--- src/rtl/ooop_types.sv ---
// Shared types for the out-of-order core: CDB packet, FU identifiers, source count.
package ooop_types;

    localparam int NUM_CDB_SRC = 3;
    localparam int CDB_TAG_W   = 7;
    localparam int CDB_PRD_W   = 7;
    localparam int CDB_DATA_W  = 32;

    typedef enum logic [1:0] {
        FU_ALU = 2'd0,
        FU_LSU = 2'd1,
        FU_BRU = 2'd2
    } fu_id_e;

    typedef struct packed {
        logic [CDB_TAG_W-1:0]  rob_tag;
        logic [CDB_PRD_W-1:0]  prd;
        logic [CDB_DATA_W-1:0] data;
    } cdb_pkt_t;

    // Results that do not write a register broadcast prd 0 so consumers never wake on it.
    function automatic cdb_pkt_t mk_pkt(logic [CDB_TAG_W-1:0] tag, logic [CDB_PRD_W-1:0] prd,
                                        logic [CDB_DATA_W-1:0] data, logic rd_used);
        cdb_pkt_t p;
        p.rob_tag = tag;
        p.prd     = rd_used ? prd : '0;
        p.data    = data;
        return p;
    endfunction

    function automatic fu_id_e fu_next(fu_id_e f);
        fu_id_e n;
        case (f)
            FU_ALU:  n = FU_LSU;
            FU_LSU:  n = FU_BRU;
            default: n = FU_ALU;
        endcase
        return n;
    endfunction

endpackage

--- src/rtl/cdb_fifo.sv ---
// QDEPTH-entry completion queue of CDB packets; flush clears pointers and count.
module cdb_fifo
    import ooop_types::*;
#(
    parameter int QDEPTH = 2
) (
    input  logic                    clk,
    input  logic                    rst_n,
    input  logic                    flush,
    input  logic                    push,
    input  cdb_pkt_t                wdata,
    input  logic                    pop,
    output cdb_pkt_t                rdata,
    output logic [$clog2(QDEPTH):0] count,
    output logic                    full,
    output logic                    empty
);
    localparam int AW = $clog2(QDEPTH);

    cdb_pkt_t       mem [QDEPTH];
    logic [AW-1:0]  wr_ptr, rd_ptr;
    logic           do_push, do_pop;

    assign full    = (count == (AW+1)'(QDEPTH));
    assign empty   = (count == '0);
    assign do_push = push && !full && !flush;
    assign do_pop  = pop && !empty && !flush;
    assign rdata   = mem[rd_ptr];

    always_ff @(posedge clk or negedge rst_n) begin
        if (!rst_n) begin
            wr_ptr <= '0;
            rd_ptr <= '0;
            count  <= '0;
        end else if (flush) begin
            wr_ptr <= '0;
            rd_ptr <= '0;
            count  <= '0;
        end else begin
            if (do_push) wr_ptr <= wr_ptr + 1'b1;
            if (do_pop)  rd_ptr <= rd_ptr + 1'b1;
            case ({do_push, do_pop})
                2'b10:   count <= count + 1'b1;
                2'b01:   count <= count - 1'b1;
                default: ;
            endcase
        end
    end

    // Storage needs no reset: entries are only read once count marks them valid.
    always_ff @(posedge clk) begin
        if (do_push) mem[wr_ptr] <= wdata;
    end

endmodule

--- src/rtl/cdb_sched.sv ---
// CDB scheduler: three FU completion queues, arbiter and registered broadcast.
// CDB_RR_EN selects round-robin arbitration; otherwise fixed priority ALU > LSU > BRU.
module cdb_sched
    import ooop_types::*;
#(
    parameter int QDEPTH = 2,
    parameter int TAG_W  = CDB_TAG_W,
    parameter int PRD_W  = CDB_PRD_W,
    parameter int DATA_W = CDB_DATA_W
) (
    input  logic              clk,
    input  logic              rst_n,
    input  logic              flush_i,
    input  logic              alu_valid_i,
    output logic              alu_ready_o,
    input  logic [TAG_W-1:0]  alu_rob_tag_i,
    input  logic [PRD_W-1:0]  alu_prd_i,
    input  logic [DATA_W-1:0] alu_data_i,
    input  logic              alu_rd_used_i,
    input  logic              lsu_valid_i,
    output logic              lsu_ready_o,
    input  logic [TAG_W-1:0]  lsu_rob_tag_i,
    input  logic [PRD_W-1:0]  lsu_prd_i,
    input  logic [DATA_W-1:0] lsu_data_i,
    input  logic              lsu_rd_used_i,
    input  logic              bru_valid_i,
    output logic              bru_ready_o,
    input  logic [TAG_W-1:0]  bru_rob_tag_i,
    input  logic [PRD_W-1:0]  bru_prd_i,
    input  logic [DATA_W-1:0] bru_data_i,
    input  logic              bru_rd_used_i,
    output logic              cdb_valid_o,
    output logic [TAG_W-1:0]  cdb_rob_tag_o,
    output logic [PRD_W-1:0]  cdb_prd_o,
    output logic [DATA_W-1:0] cdb_data_o
);
    localparam int CW = $clog2(QDEPTH) + 1;

    logic     [NUM_CDB_SRC-1:0]         valid, ready, push, pop, full, empty;
    logic     [NUM_CDB_SRC-1:0][CW-1:0] count;
    cdb_pkt_t [NUM_CDB_SRC-1:0]         in_pkt, head;

    logic     any_gnt;
    fu_id_e   gnt_id;
    cdb_pkt_t cdb_q;
    logic     cdb_vld_q;

    assign valid          = {bru_valid_i, lsu_valid_i, alu_valid_i};
    assign in_pkt[FU_ALU] = mk_pkt(alu_rob_tag_i, alu_prd_i, alu_data_i, alu_rd_used_i);
    assign in_pkt[FU_LSU] = mk_pkt(lsu_rob_tag_i, lsu_prd_i, lsu_data_i, lsu_rd_used_i);
    assign in_pkt[FU_BRU] = mk_pkt(bru_rob_tag_i, bru_prd_i, bru_data_i, bru_rd_used_i);
    assign {bru_ready_o, lsu_ready_o, alu_ready_o} = ready;

    for (genvar i = 0; i < NUM_CDB_SRC; i++) begin : g_q
        // ready looks only at the registered count, never at this cycle's pop.
        assign ready[i] = (count[i] < CW'(QDEPTH));
        assign push[i]  = valid[i] && !full[i] && !flush_i;
        assign pop[i]   = any_gnt && (gnt_id == fu_id_e'(i)) && !flush_i;

        cdb_fifo #(.QDEPTH(QDEPTH)) u_fifo (
            .clk   (clk),
            .rst_n (rst_n),
            .flush (flush_i),
            .push  (push[i]),
            .wdata (in_pkt[i]),
            .pop   (pop[i]),
            .rdata (head[i]),
            .count (count[i]),
            .full  (full[i]),
            .empty (empty[i])
        );
    end

`ifdef CDB_RR_EN
    fu_id_e rr_ptr;
    fu_id_e idx;

    always_comb begin
        any_gnt = 1'b0;
        gnt_id  = FU_ALU;
        idx     = rr_ptr;
        for (int k = 0; k < NUM_CDB_SRC; k++) begin
            if (!any_gnt && !empty[idx]) begin
                any_gnt = 1'b1;
                gnt_id  = idx;
            end
            idx = fu_next(idx);
        end
    end

    always_ff @(posedge clk or negedge rst_n) begin
        if (!rst_n)       rr_ptr <= FU_ALU;
        else if (flush_i) rr_ptr <= FU_ALU;
        else if (any_gnt) rr_ptr <= fu_next(gnt_id);
    end
`else
    always_comb begin
        any_gnt = 1'b1;
        gnt_id  = FU_ALU;
        if (!empty[FU_ALU])      gnt_id  = FU_ALU;
        else if (!empty[FU_LSU]) gnt_id  = FU_LSU;
        else if (!empty[FU_BRU]) gnt_id  = FU_BRU;
        else                     any_gnt = 1'b0;
    end
`endif

    // Payload holds across idle cycles; only the valid bit drops.
    always_ff @(posedge clk or negedge rst_n) begin
        if (!rst_n) begin
            cdb_vld_q <= 1'b0;
            cdb_q     <= '0;
        end else if (flush_i) begin
            cdb_vld_q <= 1'b0;
        end else begin
            cdb_vld_q <= any_gnt;
            if (any_gnt) cdb_q <= head[gnt_id];
        end
    end

    assign cdb_valid_o   = cdb_vld_q;
    assign cdb_rob_tag_o = cdb_q.rob_tag;
    assign cdb_prd_o     = cdb_q.prd;
    assign cdb_data_o    = cdb_q.data;

endmodule

--- config.mk ---
export PLATFORM = asap7
export DESIGN_NAME = cdb_sched
export DESIGN_NICKNAME = d
export VERILOG_FILES = /design/src/rtl/ooop_types.sv /design/src/rtl/cdb_fifo.sv /design/src/rtl/cdb_sched.sv
export SDC_FILE = /design/constraint.sdc
export NUM_CORES = 1
export LEC_CHECK = 0
export ABC_CLOCK_PERIOD_IN_PS = 515
export BUFFER_PORTS_ARGS = -buffer_cell BUFx2_ASAP7_75t_R
export CAP_MARGIN = 0
export CORE_ASPECT_RATIO = 0.8
export CORE_MARGIN = 3
export CORE_UTILIZATION = 55
export CORNER = BC
export DETAILED_ROUTE_END_ITERATION = 16
export PLACE_DENSITY = 0.85
export REMOVE_ABC_BUFFERS = 1
export SYNTH_ARGS = -nofsm -noshare
export SYNTH_HDL_FRONTEND = slang
export SYNTH_SLANG_ARGS = --single-unit
--- constraint.sdc ---
# times in ps, capacitances in fF
create_clock -name clk -period 515 [get_ports clk]
set_input_delay 51.5 -clock clk [delete_from_list [all_inputs] [get_ports clk]]
set_output_delay 51.5 -clock clk [all_outputs]
set_load 2 [all_outputs]
==> flow_summary.yaml, run 1 <==
outcome:
  status: "completed"
critical_path:
  start_to_end_type_of_the_worst_setup_path: "reg -> reg"
  ff2ff_path_depth: 5
  critPathBufInv: 1
  maximum_fanout_count_along_the_critical_path: 52
  cp-start-kind: "register"
  arrival_ps: 378
  timing.critical_path.slowest_cell_delay_ps: 71
  cp.required_ps: 572
  end_kind: "register"
  path_cells: "OAI21x1 -> NOR3x2 -> BUFx6f -> NOR2x1 -> AO21x2"
  r2r_end: "g_q[1].u_fifo.mem[0][17]"
  reg2reg_slack_ps: 193
  r2r_start: "g_q[1].u_fifo.count[1]"
  critPathTopFamily: "simple AND/OR/NAND/NOR gates"
  worst_path_max_delay_cell: "NOR3x2"
clock_network:
  clock_tree.htree_level_count: 1
  clock-root-buffer: "BUFx8"
  cts_max_path_buffers: 3
  ctsResizeCount: 0
  clk_pin_slew_ps: 15
  cts.sink_count: 335
  tritoncts.num_buffers: 17
  clk_latency_ps: 69
  cts_tree: "built"
routing:
  routed_wl_per_cell_um: 2.38
  route.vias.total: 15642
  post-route-drc-count: 0
  drt_wl_total_mm: 5.06
  drt_via_density: 7.35
  drt_first_pass_iters: 4
  final_antenna_net_count: 0
  drtIter0Drc: 333
finish:
  num-nets-final: 2135
  diodes: 0
  mostFrequentLayoutCell: "BUFx2"
  layout-drive-gt1-share_pct: 37.8
  area_growth_from_synthesis_to_final_layout_pct: 12.2
  leading_cell_types_in_the_layout_fill_and_taps_excluded: "317 x BUFx2, 315 x AO21x1, 276 x DFFHQNx1"
timing:
  grt_setup_unrepaired: "no"
  max-slew-margin-rel_pct: 21.6
  max_freq_mhz: 3110
  tightest_slew_ps: 251
  setup_slack_ps: 193
  final_hold_viol_count: 0
  fin_crit_ps: 322
  timing.final.crit_share_pct: 62.5
  fin_setup_tns_ps: 0
  setup-violations-final: 0
  fin_worst_skew_ps: 8.50
  final-max-slew-violation-count: 0
  fin_worst_hold_slack_ps: 2.46
global_routing:
  grt_start_max_net_pins: 93
  grt_pass1_vias: 14466
  globalRoute.totalOverflow: 0
  grtUsageTotal_pct: 8.72
  grt_pass1_wl_mm: 7.72
floorplan:
  io-pin-count: 197
  chipHeight_um: 23.9
  core_footprint_sq_um: 392
  floorplan.rows: 65
  starting_utilization_of_the_core_area_pct: 56.3
  die_area_sq_um: 680
  die-width_um: 28.4
logic_synthesis:
  yosysSeqAreaShare_pct: 46.6
  post_synthesis_register_bit_count: 335
  synth.distinct_cells: 29
  yosysWarningCount: 1
  synth_comb_area_leader: "compound AO/OA/AOI/OAI gates"
  synth_xor_xnor_area_share_pct: 0.653
  synth.cell_area_sq_um: 221
  avgSynthCellArea_sq_um: 0.130
  complex_gate_fraction_of_the_synthesized_area_pct: 25.5
  synth-adder-area-share_pct: 0
  synthSimpleGateAreaFrac_pct: 18.2
  synth_cells: 1701
worst_hold_path:
  count_of_cells_along_the_worst_hold_path: 2
  min-delay-start: "bru_rob_tag_i[4]"
  hp-class: "in -> reg"
  whs_endpoint: "g_q[2].u_fifo.mem[1][43]"
place:
  place_worst_setup_slack_ps: 221
  final_gp_congestion: 0.552
  place_hpwl_mm: 3.47
  portBuffers: 196
power:
  ir_worst_vdd_mv: 4.63
  p_int_mw: 2.69
  p_switching_mw: 1.23
  post-layout-total-power_mw: 3.92
  pwr-share-clk_pct: 17.0
  power.share.sequential_pct: 44.2
  sw_frac_of_total_pct: 31.3
  share_comb_of_total_power_pct: 38.8
  power_leakage_nw: 141
  power-per-cell-area_nw_per_um2: 15800
flow_run:
  maxCapViolations: 0
routing by layer:
layer	routed length, um	GRT usage (%)
M7	0	0
M6	0	0
M5	255	2.34
M4	759	3.47
M3	2250	16.7
M2	1790	20.0
cells in the mapped netlist:
cell type	n	area share, %
BUFx6f	10	0.66
NOR3x2	2	0.26
TIEHIx1	1	0.020
INVx1	216	4.3
OA22x2	46	3.0
BUFx4f	8	0.42
AND3x1	49	1.9
XOR2x2	1	0.073
BUFx3	24	0.95
DFFHQNx1	276	36
AO21x1	315	12
OR3x4	1	0.059
OA211x2	94	5.0
INVx3	1	0.033
OR4x2	1	0.053
XNOR2x2	8	0.58
OAI21x1	3	0.16
NAND2x1	98	3.9
BUFx2	78	2.6
INVx2	3	0.079
OA21x2	49	2.3
BUFx12f	1	0.12
AND2x4	2	0.13
AND4x2	1	0.053
OR3x1	7	0.28
NOR2x1	163	6.5
AO21x2	56	2.6
DFFASRHQNx1	59	10
AND2x2	128	5.1
worst max path at each step:
stage / start / endpoint / depth (start not counted)
after floorplan: g_q[1].u_fifo.count[1] / cdb_data_o[0] / 5
after global placement: flush_i / g_q[0].u_fifo.mem[0][33] / 6
after detailed placement: flush_i / g_q[0].u_fifo.mem[0][38] / 6
after CTS: g_q[1].u_fifo.count[1] / g_q[1].u_fifo.mem[0][24] / 5
after global routing: g_q[1].u_fifo.count[1] / g_q[1].u_fifo.mem[0][17] / 5
final: g_q[1].u_fifo.count[1] / g_q[1].u_fifo.mem[0][17] / 5
registers in the layout, indices dropped and copies added (netlist names):
name,flops
g_q.u_fifo.mem,276
cdb_data_o,32
cdb_prd_o,7
cdb_rob_tag_o,7
g_q.u_fifo.count,6
g_q.u_fifo.rd_ptr,3
g_q.u_fifo.wr_ptr,3
cdb_valid_o,1
power groups by stage:
stage | Clock, mW | Sequential (mW) | Combinational, mW
after floorplan | 0 | 1.83 | 1.21
after global placement | 0 | 1.76 | 1.47
after detailed placement | 0 | 1.77 | 1.49
after CTS | 0.667 | 1.74 | 1.52
after global routing | 0.692 | 1.75 | 1.59
final | 0.666 | 1.73 | 1.52
layout make-up:
class | count | area [sq um]
clock buffer | 25 | 5.96
clock inverter | 5 | 0.437
fill | 1910 | 145
inverter | 220 | 9.70
multi-input combinational | 1024 | 97.9
sequential | 335 | 103
tap | 130 | 3.79
tie | 59 | 2.58
timing repair buffer | 331 | 24.6
repair_timing:
action                                 in CTS  in global routing
hold buffers                              115                  1
setup buffers                               0                  0
endpoints found under the hold margin     115                  1
per-stage QoR:
stage / instances / area, sq um / util, %
floorplan: 1638 / 213 / -
global placement: 1983 / 233 / 59.4
detailed placement: 1983 / 233 / 59.4
CTS: 2128 / 248 / 63.1
global route: 2129 / 248 / 63.2
finish: 2129 / 248 / 63.2
kinds of logic (layout without fill, tap and decap cells):
group | Yosys count | count (layout)
other cells | 1 | 59
buf+inv | 341 | 581
compound gates | 563 | 563
xor+xnor | 9 | 9
flops | 335 | 335
simple gates | 452 | 452
No activity file was read; power rests on OpenSTA's default activity.
==> run 2, diff against run 1 <==
--- a/config.mk
+++ b/config.mk
@@ -5,15 +5,15 @@
 export SDC_FILE = /design/constraint.sdc
 export NUM_CORES = 1
 export LEC_CHECK = 0
-export ABC_CLOCK_PERIOD_IN_PS = 515
+export ABC_CLOCK_PERIOD_IN_PS = 295
 export BUFFER_PORTS_ARGS = -buffer_cell BUFx2_ASAP7_75t_R
 export CAP_MARGIN = 0
 export CORE_ASPECT_RATIO = 0.8
 export CORE_MARGIN = 3
-export CORE_UTILIZATION = 55
+export CORE_UTILIZATION = 53
 export CORNER = BC
 export DETAILED_ROUTE_END_ITERATION = 16
-export PLACE_DENSITY = 0.85
+export PLACE_DENSITY = 0.86
 export REMOVE_ABC_BUFFERS = 1
 export SYNTH_ARGS = -nofsm -noshare
 export SYNTH_HDL_FRONTEND = slang
==> constraint.sdc (replaced) <==
# times in ps, capacitances in fF
create_clock -name clk -period 295 [get_ports clk]
set_input_delay 29.5 -clock clk [delete_from_list [all_inputs] [get_ports clk]]
set_output_delay 29.5 -clock clk [all_outputs]
set_load 2 [all_outputs]
==> flow_summary.yaml, run 2 (synthesis gave the netlist of run 1 again) <==
routing:
  drtIter0Drc: 413
  routed_wl_per_cell_um: 2.36
  drt_wl_total_mm: 5.71
  drt_via_density: 7.20
  m3_layer_wire_length_in_the_routed_design_mm: 2.60
  final_antenna_net_count: 0
  post-route-drc-count: 0
  wirelength_m2_mm: 1.90
  drt_first_pass_iters: 4
  wl_m4_um: 956
  route.vias.total: 17387
global_routing:
  grt_pass1_wl_mm: 8.67
  grt_start_max_net_pins: 51
  grtUsageTotal_pct: 9.54
  globalRoute.totalOverflow: 0
  grt_pass1_vias: 16193
place:
  place_worst_setup_slack_ps: 32.6
  numPlacedInstances: 2002
  portBuffers: 196
  final_gp_congestion: 0.559
  place_hpwl_mm: 3.58
finish:
  layout-drive-gt1-share_pct: 45.6
  multi_input_comb_area_sq_um: 97.9
  mostFrequentLayoutCell: "BUFx2"
  area_growth_from_synthesis_to_final_layout_pct: 22.3
  num-nets-final: 2420
  fin_cells: 2416
  register_bank_with_the_most_flops: "g_q.u_fifo.mem"
  diodes: 0
  final.fill_count: 1794
  sequential_cell_area_sq_um: 103
  leading_cell_types_in_the_layout_fill_and_taps_excluded: "582 x BUFx2, 315 x AO21x1, 276 x DFFHQNx1"
  largest_register_ffs: 276
clock_network:
  cts_max_path_buffers: 3
  cts.sink_count: 335
  clock_tree.htree_level_count: 1
  clock-root-buffer: "BUFx8"
  clk_latency_ps: 70
  cts_tree: "built"
  clk_pin_slew_ps: 17
  tritoncts.num_buffers: 17
  ctsResizeCount: 0
critical_path:
  ff2ff_path_depth: 7
  maximum_fanout_count_along_the_critical_path: 47
  path_cells: "AND4x2 -> INVx2 -> OAI21x1 -> BUFx6f -> INVx1 -> BUFx3 -> OA22x2"
  critPathTopFamily: "buffers and inverters"
  cp-start-kind: "register"
  timing.critical_path.slowest_cell_delay_ps: 61
  critPathLaunch: "g_q[0].u_fifo.count[1]"
  worst-path-stages: 7
  critPathBufInv: 4
  setup.worst_path.end: "cdb_prd_o[4]"
  worst_path_max_delay_cell: "DFFASRHQNx1"
  cp.required_ps: 355
  r2r_start: "g_q[0].u_fifo.count[1]"
  r2r_end: "cdb_prd_o[4]"
  start_to_end_type_of_the_worst_setup_path: "reg -> reg"
  end_kind: "register"
  arrival_ps: 331
  reg2reg_slack_ps: 24
power:
  ir_worst_vdd_mv: 9.08
  post-layout-total-power_mw: 7.17
  power_leakage_nw: 156
  power-per-cell-area_nw_per_um2: 26500
timing:
  setup-violations-final: 0
  final_hold_viol_count: 0
  fin_worst_skew_ps: 9.27
  fin_crit_ps: 271
  setup_slack_ps: 24.3
  timing.final.crit_share_pct: 91.8
  grt_setup_unrepaired: "no"
  fin_setup_tns_ps: 0
  max-slew-margin-rel_pct: 46.4
  final-max-slew-violation-count: 0
  tightest_slew_ps: 171
  max_freq_mhz: 3690
floorplan:
  io-pin-count: 197
  core_footprint_sq_um: 406
  floorplan.rows: 66
  starting_utilization_of_the_core_area_pct: 54.4
  die_area_sq_um: 699
  die-width_um: 28.8
  chipHeight_um: 24.3
worst_hold_path:
  count_of_cells_along_the_worst_hold_path: 4
  hp-class: "in -> reg"
outcome:
  status: "completed"
flow_run:
  maxCapViolations: 0
[run 2: cell types whose count changed in the layout (fill, tap and decap cells not counted), moves of 2 or more]
cell    before  now
INVx3        5    3
BUFx6f       3   14
BUFx2      317  582
BUFx3       16   22
[run 2: worst min path at each step]
stage                                   startpoint                        to  slack [ps]
after floorplan                              rst_n             cdb_data_o[0]          13
after global placement                       rst_n             cdb_data_o[3]          43
after detailed placement  g_q[0].u_fifo.mem[1][18]  g_q[0].u_fifo.mem[1][18]          44
after CTS                         lsu_rob_tag_i[2]  g_q[1].u_fifo.mem[0][41]        0.01
after global routing                lsu_data_i[27]  g_q[1].u_fifo.mem[0][27]        0.04
final                                alu_data_i[4]   g_q[0].u_fifo.mem[1][4]           2
[run 2: cell type report]
type / instances / share of cell area, %
multi-input cells: 1024 / 36.2
clock inverters: 4 / 0.140
flip-flops and latches: 335 / 38.1
tie cells: 59 / 0.955
inverters: 220 / 3.59
clock buffers: 26 / 2.48
well taps: 132 / 1.42
repair buffers: 616 / 17.1
[run 2: what timing repair did]
action                     CTS  global route
setup buffers                0             0
hold buffers               374            10
setup endpoints to repair    0             0
hold endpoints to repair   305            12
[run 2: per-layer routing]
layer,global-route usage [%],share of wire [%]
M4,3.54,17
M3,18.8,45
M5,2.35,4.6
M7,0,0
M2,21.7,33
M6,0,0
[run 2: power by group]
group / leakage [nW] / internal (mW) / switching (mW)
clock network: 6.87 / 0.644 / 0.604
logic: 99.3 / 1.57 / 1.31
registers: 50.2 / 2.71 / 0.325
total: 156 / 4.92 / 2.24
[run 2: worst reg2reg max path: cells and delay by family (launching register included)]
kind | cells | stage delay [ps]
compound gates | 2 | 53
flops | 1 | 61
buf+inv | 4 | 108
simple gates | 1 | 41
[run 2: metrics by stage]
stage / utilization, % / hold WS [ps] / area [sq um]
after floorplan: - / 12.6 / 213
after global placement: 57.9 / 43.5 / 235
after detailed placement: 57.9 / 44.2 / 235
after CTS: 66.4 / 0.0113 / 270
after global routing: 66.5 / 0.0429 / 270
final: 66.5 / 1.94 / 270
